Note: the PDK is modified. The flow below ran on ASAP7 with modified .lib files, in which the cells' delays, pin capacitances and power were randomly rescaled. The results are therefore not those of the original ASAP7. The other PDK files (.lef, .gds, wire RC) are unchanged.

File: src/rtl/fetch_unit_if.sv
// fetch_unit_if: instruction-memory request/response, decode handoff and redirect signals of fetch_unit.
interface fetch_unit_if;
    logic        imem_req;
    logic [31:0] imem_addr;
    logic [31:0] imem_rdata;
    logic        imem_valid;
    logic        consume;
    logic        redirect;
    logic [31:0] redirect_pc;
    logic        inst_valid;
    logic [31:0] inst;
    logic [5:0]  opcode;
    logic [5:0]  funct;
    logic [31:0] pc;
    logic [31:0] pc_plus4;
    logic        fetch_timeout;

    modport master (
        output imem_req, imem_addr,
        input  imem_rdata, imem_valid,
        input  consume, redirect, redirect_pc,
        output inst_valid, inst, opcode, funct, pc, pc_plus4, fetch_timeout
    );

    modport slave (
        input  imem_req, imem_addr,
        output imem_rdata, imem_valid,
        output consume, redirect, redirect_pc,
        input  inst_valid, inst, opcode, funct, pc, pc_plus4, fetch_timeout
    );
endinterface

File: src/rtl/fetch_unit.sv
// fetch_unit: single-outstanding instruction fetch FSM feeding decode; FETCH_TIMEOUT_EN adds a 15-cycle re-issue timer.
// Latency: 1 cycle reset->first request, consume->next request, imem_valid->inst_valid.
// Backpressure: the fetched word is held until consume or redirect; memory responses cannot be stalled.
module fetch_unit (
    input  logic         clk,
    input  logic         reset,
    fetch_unit_if.master fu
);
    typedef enum logic [1:0] {
        S_IDLE,
        S_REQ,
        S_WAIT,
        S_HOLD
    } state_t;

    state_t      state_q, state_d;
    logic [31:0] pc_q, pc_d;
    logic [31:0] inst_q, inst_d;
    logic        drop_q, drop_d;
    logic [31:0] redirect_tgt;
    logic        timeout_hit;

    assign redirect_tgt = fu.redirect_pc & 32'hFFFF_FFFC;

`ifdef FETCH_TIMEOUT_EN
    logic [3:0] tmo_cnt_q, tmo_cnt_d;

    // The 15th silent S_WAIT cycle is the one that sees tmo_cnt_q == 14.
    assign timeout_hit = (state_q == S_WAIT) && !fu.imem_valid && (tmo_cnt_q == 4'd14);

    always_comb begin
        tmo_cnt_d = 4'd0;
        if ((state_q == S_WAIT) && !fu.imem_valid && !timeout_hit) begin
            tmo_cnt_d = tmo_cnt_q + 4'd1;
        end
    end

    always_ff @(posedge clk) begin
        if (reset) begin
            tmo_cnt_q <= 4'd0;
        end else begin
            tmo_cnt_q <= tmo_cnt_d;
        end
    end
`else
    assign timeout_hit = 1'b0;
`endif

    always_comb begin
        state_d = state_q;
        pc_d    = pc_q;
        inst_d  = inst_q;
        drop_d  = drop_q;
        case (state_q)
            S_IDLE: begin
                state_d = S_REQ;
                if (fu.redirect) begin
                    pc_d = redirect_tgt;
                end
            end
            S_REQ: begin
                state_d = S_WAIT;
                // The request already left at the old pc, so its response must be thrown away.
                if (fu.redirect) begin
                    pc_d   = redirect_tgt;
                    drop_d = 1'b1;
                end
            end
            S_WAIT: begin
                if (fu.imem_valid) begin
                    if (fu.redirect) begin
                        pc_d    = redirect_tgt;
                        drop_d  = 1'b0;
                        state_d = S_REQ;
                    end else if (drop_q) begin
                        drop_d  = 1'b0;
                        state_d = S_REQ;
                    end else begin
                        inst_d  = fu.imem_rdata;
                        state_d = S_HOLD;
                    end
                end else begin
                    if (fu.redirect) begin
                        pc_d   = redirect_tgt;
                        drop_d = 1'b1;
                    end
                    if (timeout_hit) begin
                        drop_d  = 1'b0;
                        state_d = S_REQ;
                    end
                end
            end
            S_HOLD: begin
                if (fu.redirect) begin
                    pc_d    = redirect_tgt;
                    state_d = S_REQ;
                end else if (fu.consume) begin
                    pc_d    = pc_q + 32'd4;
                    state_d = S_REQ;
                end
            end
            default: begin
                state_d = S_IDLE;
            end
        endcase
    end

    always_ff @(posedge clk) begin
        if (reset) begin
            state_q <= S_IDLE;
            pc_q    <= 32'h0000_0000;
            inst_q  <= 32'h0000_0000;
            drop_q  <= 1'b0;
        end else begin
            state_q <= state_d;
            pc_q    <= pc_d;
            inst_q  <= inst_d;
            drop_q  <= drop_d;
        end
    end

    // Strobes are masked while reset is high so nothing leaks out before the reset edge lands.
    assign fu.imem_req      = !reset && (state_q == S_REQ);
    assign fu.imem_addr     = pc_q;
    assign fu.inst_valid    = !reset && (state_q == S_HOLD);
    assign fu.inst          = inst_q;
    assign fu.opcode        = inst_q[31:26];
    assign fu.funct         = inst_q[5:0];
    assign fu.pc            = pc_q;
    assign fu.pc_plus4      = pc_q + 32'd4;
    assign fu.fetch_timeout = !reset && timeout_hit;

endmodule

File: src/flat_wrapper.sv
// flat-port wrapper written by rule: the top's interface ports become plain ports
module fetch_unit_flat 
  (clk, reset, fu_imem_req, fu_imem_addr, fu_imem_rdata, fu_imem_valid, fu_consume, fu_redirect, fu_redirect_pc, fu_inst_valid, fu_inst, fu_opcode, fu_funct, fu_pc, fu_pc_plus4, fu_fetch_timeout);
  fetch_unit_if fu_i ();
  input  logic clk;
  input  logic reset;
  output wire logic [$bits(fu_i.imem_req)-1:0] fu_imem_req;
  output wire logic [$bits(fu_i.imem_addr)-1:0] fu_imem_addr;
  input wire logic [$bits(fu_i.imem_rdata)-1:0] fu_imem_rdata;
  input wire logic [$bits(fu_i.imem_valid)-1:0] fu_imem_valid;
  input wire logic [$bits(fu_i.consume)-1:0] fu_consume;
  input wire logic [$bits(fu_i.redirect)-1:0] fu_redirect;
  input wire logic [$bits(fu_i.redirect_pc)-1:0] fu_redirect_pc;
  output wire logic [$bits(fu_i.inst_valid)-1:0] fu_inst_valid;
  output wire logic [$bits(fu_i.inst)-1:0] fu_inst;
  output wire logic [$bits(fu_i.opcode)-1:0] fu_opcode;
  output wire logic [$bits(fu_i.funct)-1:0] fu_funct;
  output wire logic [$bits(fu_i.pc)-1:0] fu_pc;
  output wire logic [$bits(fu_i.pc_plus4)-1:0] fu_pc_plus4;
  output wire logic [$bits(fu_i.fetch_timeout)-1:0] fu_fetch_timeout;
  assign fu_imem_req = fu_i.imem_req;
  assign fu_imem_addr = fu_i.imem_addr;
  assign fu_i.imem_rdata = fu_imem_rdata;
  assign fu_i.imem_valid = fu_imem_valid;
  assign fu_i.consume = fu_consume;
  assign fu_i.redirect = fu_redirect;
  assign fu_i.redirect_pc = fu_redirect_pc;
  assign fu_inst_valid = fu_i.inst_valid;
  assign fu_inst = fu_i.inst;
  assign fu_opcode = fu_i.opcode;
  assign fu_funct = fu_i.funct;
  assign fu_pc = fu_i.pc;
  assign fu_pc_plus4 = fu_i.pc_plus4;
  assign fu_fetch_timeout = fu_i.fetch_timeout;
  fetch_unit u_core (.clk(clk), .reset(reset), .fu(fu_i));
endmodule
File: config.mk
export PLATFORM = asap7
export DESIGN_NAME = fetch_unit_flat
export DESIGN_NICKNAME = d
export VERILOG_FILES = /design/src/rtl/fetch_unit_if.sv /design/src/rtl/fetch_unit.sv /design/src/flat_wrapper.sv
export SDC_FILE = /design/constraint.sdc
export NUM_CORES = 1
export LEC_CHECK = 0
export BUFFER_PORTS_ARGS = -buffer_cell BUFx2_ASAP7_75t_R
export CORE_UTILIZATION = 35
export CORNER = TC
export CTS_CLUSTER_SIZE = 16
export DETAILED_ROUTE_END_ITERATION = 7
export HOLD_SLACK_MARGIN = 10.0
export PLACE_DENSITY = 0.61
export SYNTH_ARGS = -nofsm -noshare
export SYNTH_HDL_FRONTEND = slang
export SYNTH_SLANG_ARGS = --single-unit
export TC_NLDM_LIB_FILES = /design/modified/asap7sc7p5t_AO_RVT_TT_nldm_211120.lib /design/modified/asap7sc7p5t_INVBUF_RVT_TT_nldm_220122.lib /design/modified/asap7sc7p5t_OA_RVT_TT_nldm_211120.lib /design/modified/asap7sc7p5t_SIMPLE_RVT_TT_nldm_211120.lib /design/modified/asap7sc7p5t_SEQ_RVT_TT_nldm_220123.lib
export TNS_END_PERCENT = 30
File: constraint.sdc
# times in ps, capacitances in fF
create_clock -name clk -period 325 [get_ports clk]
set_input_delay 0 -clock clk [delete_from_list [all_inputs] [get_ports clk]]
set_output_delay 0 -clock clk [all_outputs]
set_load 2 [all_outputs]
File: asap7_excerpts/config.mk
# Excerpt of asap7/config.mk
# A value set with ?= is a default, which the design's own settings replace.
export DONT_USE_CELLS          = *x1p*_ASAP7* *xp*_ASAP7*
export DONT_USE_CELLS          += SDF* ICG*
export IO_PLACER_H             ?= M4
export IO_PLACER_V             ?= M5
export MIN_ROUTING_LAYER       ?= M2
export MIN_CLK_ROUTING_LAYER   ?= M4
export MAX_ROUTING_LAYER       ?= M7
File: asap7_excerpts/tech.lef
# Excerpt of asap7/lef/asap7_tech_1x_201209.lef
LAYER M1
  TYPE ROUTING ;
  DIRECTION VERTICAL ;
  PITCH 0.036 ;
  WIDTH 0.018 ;
END M1
LAYER M2
  TYPE ROUTING ;
  DIRECTION HORIZONTAL ;
  WIDTH 0.018 ;
  PITCH 0.045 0.036 ;
END M2
LAYER M3
  TYPE ROUTING ;
  DIRECTION VERTICAL ;
  PITCH 0.036 ;
  WIDTH 0.018 ;
END M3
LAYER M4
  TYPE ROUTING ;
  DIRECTION HORIZONTAL ;
  PITCH 0.048 ;
  WIDTH 0.024 ;
END M4
LAYER M5
  TYPE ROUTING ;
  DIRECTION VERTICAL ;
  PITCH 0.048 ;
  WIDTH 0.024 ;
END M5
LAYER M6
  TYPE ROUTING ;
  DIRECTION HORIZONTAL ;
  PITCH 0.064 ;
  WIDTH 0.032 ;
END M6
LAYER M7
  TYPE ROUTING ;
  DIRECTION VERTICAL ;
  PITCH 0.064 ;
  WIDTH 0.032 ;
  TYPE ROUTING ;
  DIRECTION VERTICAL ;
END M7
# Excerpt of asap7/lef/asap7sc7p5t_28_R_1x_220121a.lef
SITE asap7sc7p5t
  CLASS CORE ;
  SIZE 0.054 BY 0.270 ;
END asap7sc7p5t
File: asap7_excerpts/setRC.tcl
# Excerpt of asap7/setRC.tcl
# kohm/um and fF/um, for estimates until the routed wires are extracted.
set_layer_rc -layer M2 -resistance 4.62311E-02 -capacitance 1.84542E-01
set_layer_rc -layer M3 -resistance 3.63251E-02 -capacitance 1.53955E-01
set_layer_rc -layer M4 -resistance 2.03083E-02 -capacitance 1.89434E-01
set_layer_rc -layer M5 -resistance 1.93005E-02 -capacitance 1.71593E-01
set_layer_rc -layer M6 -resistance 1.18619E-02 -capacitance 1.76146E-01
set_layer_rc -layer M7 -resistance 1.25311E-02 -capacitance 1.47030E-01
set_wire_rc -signal -resistance 3.23151E-02 -capacitance 1.73323E-01
set_wire_rc -clock -resistance 5.13971E-02 -capacitance 1.44549E-01
File: asap7_excerpts/modified/cells.lib
/* modified .lib: these are not the original PDK's values */
/* Excerpt of the modified library that the flow read. Cells: for some kinds of gate, the type with
   the most instances after synthesis of run 1. Some cells of the worst setup path after synthesis
   of run 1 are included. Some of that path's arcs have their delay table, with only the index
   points near the path's slews and loads. Where several tables fit an arc's edges, the slowest sets
   its delay; tables that set no delay on this path are left out. The other tables are samples, cut
   to their first index points. All files have the units and conditions of the first. Everything
   else is left out. */
/* /design/modified/asap7sc7p5t_AO_RVT_TT_nldm_211120.lib (modified) */
library (asap7sc7p5t_AO_RVT_TT_nldm_211120) {
  delay_model : table_lookup;
  capacitive_load_unit (1,ff);
  leakage_power_unit : "1pW";
  time_unit : "1ps";
  voltage_unit : "1V";
  input_threshold_pct_fall : 50;
  input_threshold_pct_rise : 50;
  nom_voltage : 0.7;
  output_threshold_pct_fall : 50;
  output_threshold_pct_rise : 50;
  slew_lower_threshold_pct_fall : 10;
  slew_lower_threshold_pct_rise : 10;
  slew_upper_threshold_pct_fall : 90;
  slew_upper_threshold_pct_rise : 90;
  lu_table_template (delay_template_7x7_x1) {
    variable_1 : input_net_transition;
    variable_2 : total_output_net_capacitance;
  }
  cell (AO21x1_ASAP7_75t_R) {
    area : 0.08748;
    leakage_power () {
      value : 326.386;
    }
    pin (Y) {
      direction : output;
      function : "(A1 * A2) + (B)";
      timing () {
        related_pin : "A1";
        timing_sense : positive_unate;
        timing_type : combinational;
        cell_rise (delay_template_7x7_x1) {
          index_1 ("5, 10");
          index_2 ("0.72, 1.44");
          values ( \
            "11.1068, 13.2868", \
            "11.8448, 14.0237" \
          );
        }
      }
    }
    pin (A1) {
      direction : input;
      capacitance : 0.589387;
    }
    pin (A2) {
      direction : input;
      capacitance : 0.604221;
    }
    pin (B) {
      direction : input;
      capacitance : 0.604981;
    }
  }
}
/* /design/modified/asap7sc7p5t_INVBUF_RVT_TT_nldm_220122.lib (modified) */
library (asap7sc7p5t_INVBUF_RVT_TT_nldm_211120) {
  lu_table_template (delay_template_7x7_x1) {
    variable_1 : input_net_transition;
    variable_2 : total_output_net_capacitance;
  }
  power_lut_template (power_template_7x7_x1) {
    variable_1 : input_transition_time;
    variable_2 : total_output_net_capacitance;
  }
  cell (BUFx2_ASAP7_75t_R) {
    area : 0.0729;
    leakage_power () {
      value : 293.316;
    }
    pin (Y) {
      direction : output;
      function : "A";
      internal_power () {
        related_pin : "A";
        rise_power (power_template_7x7_x1) {
          index_1 ("5, 10, 20");
          index_2 ("1.44, 2.88");
          values ( \
            "0.269379, 0.282261", \
            "0.263729, 0.275542", \
            "0.25197, 0.25951" \
          );
        }
      }
    }
    pin (A) {
      direction : input;
      capacitance : 0.443452;
    }
  }
  cell (BUFx6f_ASAP7_75t_R) {
    area : 0.1458;
    pin (Y) {
      direction : output;
      function : "A";
      timing () {
        related_pin : "A";
        timing_sense : positive_unate;
        timing_type : combinational;
        cell_fall (delay_template_7x7_x1) {
          index_1 ("10, 20, 40");
          index_2 ("2.88, 5.76");
          values ( \
            "19.1007, 21.5311", \
            "22.9612, 25.3572", \
            "29.4556, 31.9705" \
          );
        }
      }
    }
    pin (A) {
      direction : input;
      capacitance : 0.998382;
    }
  }
  cell (INVx1_ASAP7_75t_R) {
    area : 0.04374;
    leakage_power () {
      value : 129.432;
    }
    pin (Y) {
      direction : output;
      function : "!A";
      timing () {
        related_pin : "A";
        timing_sense : negative_unate;
        timing_type : combinational;
        cell_rise (delay_template_7x7_x1) {
          index_1 ("5, 10");
          index_2 ("0.72, 1.44, 2.88");
          values ( \
            "4.42058, 6.2984, 9.96832", \
            "5.56759, 7.43418, 11.0803" \
          );
        }
      }
    }
    pin (A) {
      direction : input;
      capacitance : 0.526939;
    }
  }
}
/* /design/modified/asap7sc7p5t_OA_RVT_TT_nldm_211120.lib (modified) */
library (asap7sc7p5t_OA_RVT_TT_nldm_211120) {
  lu_table_template (delay_template_7x7_x1) {
    variable_1 : input_net_transition;
    variable_2 : total_output_net_capacitance;
  }
  power_lut_template (power_template_7x7_x1) {
    variable_1 : input_transition_time;
    variable_2 : total_output_net_capacitance;
  }
  cell (OA211x2_ASAP7_75t_R) {
    area : 0.11664;
    pin (Y) {
      direction : output;
      function : "(A1 * B * C) + (A2 * B * C)";
      timing () {
        related_pin : "B";
        timing_sense : positive_unate;
        timing_type : combinational;
        when : "(A1 * A2 * C)";
        cell_fall (delay_template_7x7_x1) {
          index_1 ("5, 10");
          index_2 ("1.44, 2.88");
          values ( \
            "34.0373, 37.9261", \
            "35.7303, 39.6518" \
          );
        }
      }
    }
    pin (A1) {
      direction : input;
      capacitance : 0.434402;
    }
    pin (A2) {
      direction : input;
      capacitance : 0.460048;
    }
    pin (B) {
      direction : input;
      capacitance : 0.350493;
    }
    pin (C) {
      direction : input;
      capacitance : 0.359964;
    }
  }
  cell (OA21x2_ASAP7_75t_R) {
    area : 0.10206;
    leakage_power () {
      value : 453.446;
    }
    pin (Y) {
      direction : output;
      function : "(A1 * B) + (A2 * B)";
      internal_power () {
        related_pin : "B";
        when : "(!A1 * A2)";
        rise_power (power_template_7x7_x1) {
          index_1 ("5, 10");
          index_2 ("1.44, 2.88, 5.76");
          values ( \
            "0.243717, 0.255495, 0.267444", \
            "0.238522, 0.249944, 0.262199" \
          );
        }
      }
    }
    pin (A1) {
      direction : input;
      capacitance : 0.493669;
    }
    pin (A2) {
      direction : input;
      capacitance : 0.520553;
    }
    pin (B) {
      direction : input;
      capacitance : 0.509662;
    }
  }
}
/* /design/modified/asap7sc7p5t_SIMPLE_RVT_TT_nldm_211120.lib (modified) */
library (asap7sc7p5t_SIMPLE_RVT_TT_nldm_211120) {
  lu_table_template (delay_template_7x7_x1) {
    variable_1 : input_net_transition;
    variable_2 : total_output_net_capacitance;
  }
  cell (AND2x2_ASAP7_75t_R) {
    area : 0.08748;
    leakage_power () {
      value : 387.946;
    }
    pin (Y) {
      direction : output;
      function : "(A * B)";
      timing () {
        related_pin : "A";
        timing_sense : positive_unate;
        timing_type : combinational;
        cell_rise (delay_template_7x7_x1) {
          index_1 ("5, 10, 20");
          index_2 ("1.44, 2.88");
          values ( \
            "16.8746, 19.9862", \
            "17.9264, 21.0287", \
            "19.9312, 23.0281" \
          );
        }
      }
    }
    pin (A) {
      direction : input;
      capacitance : 0.381828;
    }
    pin (B) {
      direction : input;
      capacitance : 0.415794;
    }
  }
  cell (NAND2x1_ASAP7_75t_R) {
    area : 0.08748;
    leakage_power () {
      value : 165.136;
    }
    pin (Y) {
      direction : output;
      function : "(!A) + (!B)";
      timing () {
        related_pin : "A";
        timing_sense : negative_unate;
        timing_type : combinational;
        cell_rise (delay_template_7x7_x1) {
          index_1 ("5, 10, 20");
          index_2 ("0.72, 1.44, 2.88");
          values ( \
            "7.1602, 9.2055, 13.1947", \
            "8.34382, 10.4563, 14.4322", \
            "10.868, 12.9406, 16.9658" \
          );
        }
      }
    }
    pin (A) {
      direction : input;
      capacitance : 0.821852;
    }
    pin (B) {
      direction : input;
      capacitance : 0.821975;
    }
  }
  cell (NOR2x1_ASAP7_75t_R) {
    area : 0.08748;
    leakage_power () {
      value : 145.251;
    }
    pin (Y) {
      direction : output;
      function : "(!A * !B)";
      timing () {
        related_pin : "A";
        timing_sense : negative_unate;
        timing_type : combinational;
        cell_rise (delay_template_7x7_x1) {
          index_1 ("5, 10, 20");
          index_2 ("0.72, 1.44");
          values ( \
            "7.59685, 9.89336", \
            "8.8276, 11.1422", \
            "10.7817, 13.3573" \
          );
        }
      }
    }
    pin (A) {
      direction : input;
      capacitance : 0.86117;
    }
    pin (B) {
      direction : input;
      capacitance : 0.874775;
    }
  }
  cell (OR3x1_ASAP7_75t_R) {
    area : 0.08748;
    leakage_power () {
      value : 214.367;
    }
    pin (Y) {
      direction : output;
      function : "(A) + (B) + (C)";
      timing () {
        related_pin : "A";
        timing_sense : positive_unate;
        timing_type : combinational;
        cell_fall (delay_template_7x7_x1) {
          index_1 ("5, 10, 20");
          index_2 ("1.44, 2.88");
          values ( \
            "25.5261, 30.6939", \
            "26.4317, 31.583", \
            "28.9213, 34.0663" \
          );
        }
      }
      timing () {
        related_pin : "B";
        timing_sense : positive_unate;
        timing_type : combinational;
        cell_fall (delay_template_7x7_x1) {
          index_1 ("20, 40, 80");
          index_2 ("0.72, 1.44");
          values ( \
            "26.9405, 30.0613", \
            "30.8384, 33.9972", \
            "36.7063, 40.0263" \
          );
        }
      }
    }
    pin (A) {
      direction : input;
      capacitance : 0.490952;
    }
    pin (B) {
      direction : input;
      capacitance : 0.459041;
    }
    pin (C) {
      direction : input;
      capacitance : 0.459279;
    }
  }
  cell (OR3x2_ASAP7_75t_R) {
    area : 0.10206;
    pin (Y) {
      direction : output;
      function : "(A) + (B) + (C)";
      timing () {
        related_pin : "A";
        timing_sense : positive_unate;
        timing_type : combinational;
        cell_fall (delay_template_7x7_x1) {
          index_1 ("10, 20, 40");
          index_2 ("2.88, 5.76, 11.52");
          values ( \
            "32.982, 38.7434, 48.3439", \
            "35.2365, 41.0016, 50.6215", \
            "40.5425, 46.2967, 55.8978" \
          );
        }
      }
    }
    pin (A) {
      direction : input;
      capacitance : 0.490912;
    }
    pin (B) {
      direction : input;
      capacitance : 0.457423;
    }
    pin (C) {
      direction : input;
      capacitance : 0.48179;
    }
  }
  cell (TIELOx1_ASAP7_75t_R) {
    area : 0.04374;
    leakage_power () {
      value : 2.68206;
    }
    pin (L) {
      direction : output;
      function : "0";
    }
  }
  cell (XNOR2x2_ASAP7_75t_R) {
    area : 0.16038;
    leakage_power () {
      value : 541.67;
    }
    pin (Y) {
      direction : output;
      function : "(A * B) + (!A * !B)";
      timing () {
        related_pin : "A";
        timing_sense : positive_unate;
        timing_type : combinational;
        when : "B";
        cell_rise (delay_template_7x7_x1) {
          index_1 ("5, 10");
          index_2 ("1.44, 2.88");
          values ( \
            "20.3331, 23.7646", \
            "21.4052, 24.8363" \
          );
        }
      }
    }
    pin (A) {
      direction : input;
      capacitance : 0.894843;
    }
    pin (B) {
      direction : input;
      capacitance : 0.86512;
    }
  }
}
/* /design/modified/asap7sc7p5t_SEQ_RVT_TT_nldm_220123.lib (modified) */
library (asap7sc7p5t_SEQ_RVT_TT_nldm_220123) {
  lu_table_template (delay_template_7x7) {
    variable_1 : input_net_transition;
    variable_2 : total_output_net_capacitance;
  }
  power_lut_template (passive_power_template_7x1) {
    variable_1 : input_transition_time;
  }
  cell (DFFHQNx1_ASAP7_75t_R) {
    area : 0.2916;
    leakage_power () {
      value : 624.885;
    }
    pin (QN) {
      direction : output;
      function : "IQN";
      timing () {
        related_pin : "CLK";
        timing_sense : non_unate;
        timing_type : rising_edge;
        cell_fall (delay_template_7x7) {
          index_1 ("5, 10");
          index_2 ("2.88, 5.76");
          values ( \
            "37.7247, 45.6776", \
            "38.8372, 46.7903" \
          );
        }
      }
    }
    pin (CLK) {
      direction : input;
      capacitance : 0.531704;
      internal_power () {
        when : "(!D * !QN)";
        fall_power (passive_power_template_7x1) {
          index_1 ("5, 10");
          values ( \
            "0.912401, 0.906944" \
          );
        }
      }
    }
    pin (D) {
      direction : input;
      capacitance : 0.625881;
    }
    ff (IQN,IQNN) {
      clocked_on : "CLK";
      next_state : "!D";
    }
  }
}
Results with the modified .lib:
# Cells and area after synthesis of run 1, for the excerpt's cell types
[synth_cells_by_type]
columns = ["cell", "n", "area_um2"]
rows = [
  ["BUFx2", 118, 8.602],
  ["INVx1", 74, 3.237],
  ["DFFHQNx1", 65, 18.954],
  ["OA21x2", 49, 5.001],
  ["OA211x2", 47, 5.482],
  ["NAND2x1", 37, 3.237],
  ["OR3x1", 27, 2.362],
  ["XNOR2x2", 22, 3.528],
  ["AO21x1", 13, 1.137],
  ["AND2x2", 8, 0.700],
  ["NOR2x1", 4, 0.350],
  ["BUFx6f", 3, 0.437],
  ["OR3x2", 1, 0.102],
  ["TIELOx1", 1, 0.044],
  ["other types (17)", 53, 6.371],
  ["total", 522, 59.545],
]

# Slew, load and delay along the worst setup path after synthesis of run 1
# OpenSTA, ideal clock, no wires.
[synth_path_start]
path_kind = "register to register"
launch_clock_arrival_ps = 0.0
[synth_path_arcs]
columns = ["cell", "arc", "edges", "in_slew_ps", "output_load_fF", "cell_delay_ps", "out_arrival_ps"]
rows = [
  ["DFFHQNx1", "CLK->QN", "rise->fall", 0.0, 4.73, 41.7, 41.7],
  ["OR5x1", "A->Y", "fall->fall", 29.8, 1.00, 38.3, 80.0],
  ["BUFx6f", "A->Y", "fall->fall", 15.9, 5.06, 23.2, 103.2],
  ["OR3x2", "A->Y", "fall->fall", 11.4, 3.84, 35.2, 138.4],
  ["BUFx6f", "A->Y", "fall->fall", 19.8, 4.76, 24.5, 162.9],
  ["OR3x1", "A->Y", "fall->fall", 11.1, 2.41, 30.2, 193.1],
  ["OR3x1", "B->Y", "fall->fall", 20.1, 0.34, 25.3, 218.4],
  ["OA211x2", "B->Y", "fall->fall", 8.3, 1.00, 33.9, 252.3],
  ["BUFx6f", "A->Y", "fall->fall", 13.7, 0.62, 18.6, 270.9],
]
[synth_path_end]
arrival_ps = 270.9
required_ps = 321.8
path_slack_ps = 50.9

Results with the modified .lib:
==> results of run 1 <==
==> worst reg2reg max path: cells and delay by family (launching register included) <==
kind | cells | stage delay [ps]
flops | 1 | 38
simple gates | 4 | 156
buf+inv | 1 | 26
compound gates | 1 | 35
==> layer usage <==
metal,global-route usage [%],share of wire [%],vias to the layer above
M7,0,0,-
M6,0,0,0
M5,3.13,4.8,2
M4,3.79,12,101
M3,17.3,47,410
M2,19.0,36,2833
M1,-,-,2201
==> worst max-delay path by stage <==
stage          slack (ps)                                 from                                   end  cells past startpoint
2_1_floorplan          51  u_core.fu.imem_addr[2]$_SDFFE_PP0P_  u_core.fu.imem_addr[29]$_SDFFE_PP0P_                      8
5_1_grt               0.2  u_core.fu.imem_addr[5]$_SDFFE_PP0P_                       fu_pc_plus4[24]                      7
3_5_place_dp           55  u_core.fu.imem_addr[2]$_SDFFE_PP0P_  u_core.fu.imem_addr[25]$_SDFFE_PP0P_                      5
4_1_cts                 8  u_core.fu.imem_addr[2]$_SDFFE_PP0P_                       fu_pc_plus4[24]                      7
6_report               11  u_core.fu.imem_addr[4]$_SDFFE_PP0P_                       fu_pc_plus4[24]                      7
3_3_place_gp           56  u_core.fu.imem_addr[2]$_SDFFE_PP0P_  u_core.fu.imem_addr[25]$_SDFFE_PP0P_                      5
==> sequential cells by signal, indices dropped and copies added (netlist names) <==
| register | flops |
|---|---|
| u_core.state_q | 2 |
| u_core.drop_q | 1 |
| u_core.fu.imem_addr | 30 |
| u_core.fu.inst | 32 |
==> timing repair <==
item / in CTS / in global routing
pin swaps: 2 / 1
gates resized for setup: 1 / 0
endpoints found under the setup margin: 2 / 2
hold buffers: 147 / 29
cloned: 1 / 0
endpoints found under the hold margin: 65 / 16
setup buffers: 3 / 2
==> cell families after synthesis <==
kind of cell           count (synthesis)  synth area share [%]
buffers and inverters                195                  20.6
other                                  1                0.0735
AND/OR/NAND/NOR                      106                  16.5
XOR/XNOR                              24                  6.49
AO/OA/AOI/OAI                        131                  24.5
flip-flops                            65                  31.8
==> Yosys cell counts <==
master    count  share of area [%]
XOR2x2        1               0.27
XNOR2x1       1               0.29
TIELOx1       1              0.073
NOR3x1        2               0.54
OR3x2         1               0.17
AO221x1       2               0.49
AO21x1       13                1.9
NAND2x1      37                5.4
INVx1        74                5.4
AND2x2        8                1.2
AOI21x1      10                2.0
AO22x1        1               0.22
XNOR2x2      22                5.9
OAI22x1       1               0.24
OR2x2         5               0.73
AOI211x1      1               0.29
AND3x1        5               0.73
OR5x1         5               0.98
NOR2x1        4               0.59
OAI21x1       4               0.78
NAND3x1       1               0.27
DFFHQNx1     65                 32
OR4x1        11                1.9
AOI221x1      1               0.34
BUFx2       118                 14
OA222x2       1               0.29
BUFx6f        3               0.73
OR3x1        27                4.0
OA31x2        1               0.37
OA211x2      47                9.2
OA21x2       49                8.4
==> cells in the final DEF (no fill, tap or decap), drive strengths merged, types with 7 or more instances in the layout <==
cell,instances
OR4,11
OA21,49
DFFHQN,65
BUF,397
INV,81
TIELO,7
OA211,47
OR3,29
NAND2,37
AO21,13
AND2,8
XNOR2,23
AOI21,10
==> final cells by class <==
class / count / share of cell area (%)
timing repair buffer: 388 / 34.1
multi-input combinational: 262 / 33.9
tap: 96 / 3.35
tie: 7 / 0.366
sequential: 65 / 22.7
inverter: 74 / 3.87
clock inverter: 7 / 0.645
clock buffer: 9 / 1.10
==> report_power, final <==
part / internal, mW / switching (mW) / total, mW
clock: 0.0921 / 0.0961 / 0.188
sequential: 0.402 / 0.0128 / 0.415
combinational: 0.155 / 0.0792 / 0.234
total: 0.649 / 0.188 / 0.837
==> stage by stage <==
stage          total power [mW]  hold slack, ps  worst slack (ps)  util (%)  std cells
6_report                  0.837            14.3              11.5      49.6        908
5_1_grt                   0.857            10.6             0.176      49.6        908
4_1_cts                   0.830           -14.1              8.21      48.2        877
3_5_place_dp              0.614            28.5              54.7      40.8        710
3_3_place_gp              0.614            28.3              55.6      40.8        710
2_1_floorplan             0.566            5.86              50.9         -        528
==> metrics.yaml, run 1 <==
min_from: "fu_redirect_pc[12]"
wl_m4_um: 206
seq_area_frac_synth_pct: 31.8
slowest_stage: "OR5x2"
syn_inst: 522
peakVddDrop_mv: 2.63
hp-class: "input port to register"
diodes: 0
vias: 5547
worstMarginPinSlew_ps: 181
io_pins: 212
cts-buffers-inserted: 9
n_fill_cell: 858
setup_viol: 0
wl_m2_um: 614
drive_above_1_share_pct: 66.4
rows: 48
p_per_area_mw_per_mm2: 10000
grtUsageTotal_pct: 8.84
ys_ff_latch: 65
firstDrtPassIters: 4
clockRootBuffer: "BUFx4"
skew_ps: 4.76
maxCapViolCount: 0
core-area_um2: 169
grt_max_degree: 65
leakage_nw: 186
min_period_ps: 314
arrival_ps: 314
status: "finished, final reports clean"
drc: 0
crit_path_start_kind: "register"
ys_types: 31
crit_fanout: 7
grt_first_pass_wirelength_um: 2590
reg2reg_to: "u_core.fu.imem_addr[23]$_SDFFE_PP0P_"
antenna_left: 0
routed_wl_um: 1690
ys.warnings.count: 1
finalHoldViolCount: 0
tritoncts: "done"
path_class: "register to output pin"
dieHeight_um: 15.0
drt-vias-per-instance: 6.11
die_w_um: 15.0
r2r_cells: 6
worst_hold_path.endpoint: "u_core.fu.imem_addr[12]$_SDFFE_PP0P_"
grt-ovfl-total: 0
fin_tns_setup_ps: 0
area_growth_syn_to_layout_pct: 40.4
whs_path_depth: 5
syn_area_per_cell_um2: 0.114
fp.dieArea_um2: 226
grt_pass1_vias: 5408
numPortBuffers: 202
crit_family: "simple AND/OR/NAND/NOR gates"
grt_setup_unrepaired: "false"
nNetsFinal: 876
cp_cell_sequence: "OR5x2, OR3x2, BUFx3, OR4x1, NAND2x1, AND2x2, BUFx2"
htree_num_levels: 3
hpwl_um: 1110
fin_area_um2: 83.6
cpPeakStageDelay_ps: 56
fmax_mhz: 3190
layout.area.seq_um2: 19.0
cts.clk_slew.worst_paths_ps: 27
syn_area_um2: 59.5
gp_congestion: 0.557
end_kind: "output pin"
slew_viol_final: 0
clk_latency_ps: 67
postPlaceCellArea_um2: 68.8
slew_headroom_pct: 43.3
multi_input_comb_area_um2: 28.4
dr.first_iter.drc_count: 69
fin_crit_sh_pct: 96.5
wl_m3_um: 787
wl_per_cell_um: 1.86
clock_path_buffers: 2
critPathRequiredTime_ps: 325
path_buf_inv: 2
start_util_pct: 35.3
r2r_start: "u_core.fu.imem_addr[4]$_SDFFE_PP0P_"
cts_sinks: 65
rrSetupSlack_ps: 67
(Power assumes the default switching activity.)
==> run 2, diff against run 1 <==
==> constraint.sdc (replaced) <==
# times in ps, capacitances in fF
create_clock -name clk -period 365 [get_ports clk]
set_input_delay 0 -clock clk [delete_from_list [all_inputs] [get_ports clk]]
set_output_delay 0 -clock clk [all_outputs]
set_load 2 [all_outputs]
Results with the modified .lib:
==> run 2 against run 1 <==
  * Total power fell by 9.9%
  * Flip-flop and latch count did not move
  * Cell count fell by 0.33%
  * Via count fell by 2.5%
  * First-iteration DRC count rose by 1.4%
  * Sequential share of layout area barely moved
  * Final area fell by 0.10%
  * Count of clock-buffer cells in the layout did not move
==> metrics.yaml, run 2 (synthesis gave the netlist of run 1 again) <==
layout.area.seq_um2: 19.0
fin_tns_setup_ps: 0
critPathRequiredTime_ps: 365
skew_ps: 5.08
min_from: "fu_redirect_pc[2]"
drt-vias-per-instance: 5.98
crit_path_start_kind: "register"
cts_resized: 0
n_fill_cell: 868
p_switching_mw: 0.173
wl_m3_um: 745
postCtsSetupRepairBufs: 0
wl_m4_um: 195
wl_per_cell_um: 1.80
grt_setup_unrepaired: "false"
hpwl_um: 1120
clk_latency_ps: 69
final_common_cell: "BUFx2"
pwr-share-clk_pct: 23.5
clock_path_buffers: 2
gp_congestion: 0.560
p_per_area_mw_per_mm2: 9030
clockRootBuffer: "BUFx4"
dieHeight_um: 15.0
fp.dieArea_um2: 226
die_w_um: 15.0
layout.cells.non_filler: 905
wl_m2_um: 609
grt_first_pass_wirelength_um: 2510
pwr-share-seq_pct: 48.9
htree_num_levels: 3
maxCapViolCount: 0
multi_input_comb_area_um2: 28.3
grtUsageTotal_pct: 8.55
fin_area_um2: 83.5
vias: 5410
tritoncts: "done"
path_class: "register to output pin"
p_sw_share_pct: 22.9
antenna_left: 0
worstMarginPinSlew_ps: 199
cts.clk_slew.worst_paths_ps: 30
grt_pass1_vias: 5281
cts_sinks: 65
peakVddDrop_mv: 2.67
diodes: 0
drive_above_1_share_pct: 66.4
grt-ovfl-total: 0
nNetsFinal: 873
firstDrtPassIters: 4
status: "finished, final reports clean"
setup_viol: 0
crit_fanout: 16
numPortBuffers: 202
hp-class: "input port to register"
internal_power_mw: 0.581
io_pins: 212
leakage_nw: 184
most-common-layout-cells: "383 x BUFx2, 74 x INVx1, 65 x DFFHQNx1"
fmax_mhz: 2920
placed_cells: 708
routed_wl_um: 1630
crit_start: "u_core.fu.imem_addr[6]$_SDFFE_PP0P_"
r2r_start: "u_core.state_q[1]$_SDFFE_PP0P_"
core-area_um2: 169
finalHoldViolCount: 0
end_kind: "output pin"
slew_headroom_pct: 37.8
start_util_pct: 35.3
rows: 48
cts-buffers-inserted: 9
postPlaceCellArea_um2: 68.6
area_growth_syn_to_layout_pct: 40.3
largest_reg_flops: 32
combinationalPowerShare_pct: 27.6
fin_crit_sh_pct: 93.8
arrival_ps: 342
min_period_ps: 342
grt_max_degree: 65
drc: 0
slew_viol_final: 0
dr.first_iter.drc_count: 70
-- run 2: cell count changes in the layout (fill, tap and decap cells not counted), sizes merged --
cell / change
BUF: -2
INV: -1
OR3: -1
CKINVDC: +1
-- run 2: worst paths after layout --
| kind | end | slack, ps | cells past startpoint |
|---|---|---|---|
| worst max register to register | u_core.fu.imem_addr[12]$_SDFFE_PP0P_ | 83 | 5 |
| worst min register to register | u_core.fu.imem_addr[18]$_SDFFE_PP0P_ | 58 | 2 |
| worst max-delay path | fu_pc_plus4[19] | 23 | 5 |
| worst min-delay path | u_core.fu.imem_addr[2]$_SDFFE_PP0P_ | 15 | 5 |
-- run 2: area by class of cell --
type	instances	share of cell area, %
Clock inverter	7	1.03
Inverter	74	3.88
Tap cell	96	3.35
Timing Repair Buffer	386	33.7
Clock buffer	9	1.10
Tie cell	7	0.367
Sequential cell	65	22.7
Multi-Input combinational cell	261	33.8
-- run 2: repair_timing --
action	CTS	global route
hold buffers	147	34
hold endpoints to repair	65	18
endpoints found under the setup margin	0	0
-- run 2: worst max-delay path, cell delays in order, from the launching register on --
cell and delay, ps:
DFFHQNx1 40, OR5x1 64, OR3x2 55, OR5x1 58, XNOR2x2 31, BUFx2 22
-- run 2: power groups by stage --
stage               clock (mW)  sequential, mW  combinational (mW)
finish                   0.177           0.369               0.208
detailed placement           0           0.383               0.164
CTS                      0.179           0.369               0.199
floorplan                    0           0.381               0.124
global placement             0           0.383               0.163
global route             0.187           0.370               0.216
-- run 2: metal layers --
metal,up-vias,part of all wire (%),global-route usage [%]
M1,2193,-,-
M2,2753,37,17.9
M3,362,46,16.8
M4,102,12,3.95
M5,0,4.9,3.21
M6,0,0,0
M7,-,0,0
-- run 2: metrics by stage --
| stage | setup WS (ps) | util (%) | power (mW) | hold slack (ps) |
|---|---|---|---|---|
| after floorplan | 90.9 | - | 0.504 | 5.86 |
| after global placement | 88.6 | 40.6 | 0.546 | 28.4 |
| after detailed placement | 85.9 | 40.6 | 0.547 | 29.2 |
| after CTS | 21.0 | 48.1 | 0.747 | -15.6 |
| after global routing | 7.93 | 49.5 | 0.773 | 12.0 |
| final | 22.6 | 49.5 | 0.754 | 15.3 |
==> run 3, diff against run 2 <==
--- a/config.mk
+++ b/config.mk
@@ -11,7 +11,7 @@
 export CTS_CLUSTER_SIZE = 16
 export DETAILED_ROUTE_END_ITERATION = 7
 export HOLD_SLACK_MARGIN = 10.0
-export PLACE_DENSITY = 0.61
+export REMOVE_ABC_BUFFERS = 1
 export SYNTH_ARGS = -nofsm -noshare
 export SYNTH_HDL_FRONTEND = slang
 export SYNTH_SLANG_ARGS = --single-unit
Results with the modified .lib:
==> run 3 against run 2 <==
  * Combinational power about the same
  * Clock power about the same
  * Non-clock buffer count decreased by 3
  * Register-to-register slack better by 2 ps
  * Clock skew shrank 1.0 ps
  * Critical endpoint unchanged
  * Flip-flop and latch count unchanged
==> metrics.yaml, run 3 (synthesis gave the netlist of run 1 again) <==
status: "finished, final reports clean"
diodes: 0
start_util_pct: 35.3
grt_max_degree: 65
wl_per_cell_um: 1.84
gp_congestion: 0.552
path_class: "register to output pin"
tritoncts: "done"
cts_sinks: 65
final_core_util_pct: 49.5
drt-vias-per-instance: 6.12
dr.first_iter.drc_count: 123
io_pins: 212
most-common-layout-cells: "380 x BUFx2, 74 x INVx1, 65 x DFFHQNx1"
grtUsageTotal_pct: 8.72
cp_common_cell: "OR5x1"
slew_viol_final: 0
fmax_mhz: 2910
clock_path_buffers: 2
setup_viol: 0
slew_headroom_pct: 44.5
crit_fanout: 16
cts.clk_slew.worst_paths_ps: 27
drc: 0
p_per_area_mw_per_mm2: 9040
leakage_nw: 183
arrival_ps: 343
crit_family: "simple AND/OR/NAND/NOR gates"
clockRootBuffer: "BUFx4"
cpPeakStageDelay_ps: 58
fin_tns_setup_ps: 0
fp.dieArea_um2: 226
antenna_left: 0
numPortBuffers: 202
skew_ps: 4.06
grt_pass1_vias: 5295
clk_latency_ps: 69
firstDrtPassIters: 4
die_w_um: 15.0
ctsHoldBuffers: 146
end_kind: "output pin"
critPathRequiredTime_ps: 365
cts_resized: 0
dieHeight_um: 15.0
area_growth_syn_to_layout_pct: 40.3
drive_above_1_share_pct: 66.3
largest_reg_flops: 32
htree_num_levels: 3
rows: 48
grt_first_pass_wirelength_um: 2560
hp-class: "input port to register"
cts-buffers-inserted: 9
slowest_stage: "OR5x1"
worstMarginPinSlew_ps: 178
routed_wl_um: 1660
crit_path_start_kind: "register"
vias: 5523
postCtsSetupRepairBufs: 0
grt-ovfl-total: 0
finalHoldViolCount: 0
nNetsFinal: 870
hpwl_um: 1080
core-area_um2: 169
peakVddDrop_mv: 2.30
min_period_ps: 343
cp_cell_sequence: "OR5x1, OR3x2, OR5x1, XNOR2x2, BUFx2"
path_buf_inv: 1
fin_crit_sh_pct: 94.0
maxCapViolCount: 0
final_common_cell: "BUFx2"
grt_setup_unrepaired: "false"
## run 3: cell types whose count changed in the layout (fill, tap and decap cells not counted)
cell	before	now
CKINVDCx6p67	0	1
BUFx2	383	380
INVx3	0	1
INVx5	3	1
## run 3: final timing paths
kind | start | cells after the start | endpoint | slack (ps)
worst min register to register | u_core.fu.imem_addr[18]$_SDFFE_PP0P_ | 2 | u_core.fu.imem_addr[18]$_SDFFE_PP0P_ | 57
worst max-delay path | u_core.fu.imem_addr[2]$_SDFFE_PP0P_ | 5 | fu_pc_plus4[19] | 22
worst max register to register | u_core.fu.imem_addr[2]$_SDFFE_PP0P_ | 5 | u_core.fu.imem_addr[25]$_SDFFE_PP0P_ | 85
worst min-delay path | fu_redirect | 5 | u_core.fu.imem_addr[15]$_SDFFE_PP0P_ | 12
## run 3: power breakdown
group	internal, mW	leakage (nW)	switching [mW]
logic	0.137	139	0.0698
registers	0.358	39.5	0.0116
clock network	0.0862	4.28	0.0927
total	0.581	183	0.174
## run 3: layout make-up
class,instances,area (um2)
Clock buffer,9,0.919
Multi-Input combinational cell,261,28.3
Tap cell,96,2.80
Sequential cell,65,19.0
Tie cell,7,0.306
Timing Repair Buffer,383,28.0
Clock inverter,7,1.08
Fill cell,862,85.1
Inverter,74,3.24
## run 3: stage by stage
stage          instance area [um2]  setup WS, ps  hold slack [ps]  total power, mW  std cells
2_1_floorplan                 50.8          80.3             5.86            0.476        407
3_3_place_gp                  68.6          86.8             28.3            0.545        708
3_5_place_dp                  68.6          86.7             29.3            0.546        708
4_1_cts                       81.2          20.0            -17.1            0.749        870
5_1_grt                       83.5          8.29             10.1            0.773        902
6_report                      83.5          21.9             11.5            0.755        902
## run 3: worst min-delay path: stages
cell     delay (ps)
BUFx2            28
AO221x1          22
BUFx2            17
AOI21x1           5
BUFx2            18
## run 3: per-layer routing
metal	global-route usage [%]	part of all wire (%)	wire [um]	vias to the layer above
M1	-	-	-	2186
M2	18.7	37	612	2849
M3	17.3	48	788	378
M4	3.92	11	187	108
M5	2.54	4.2	69	2
M6	0	0	0	0
M7	0	0	0	-
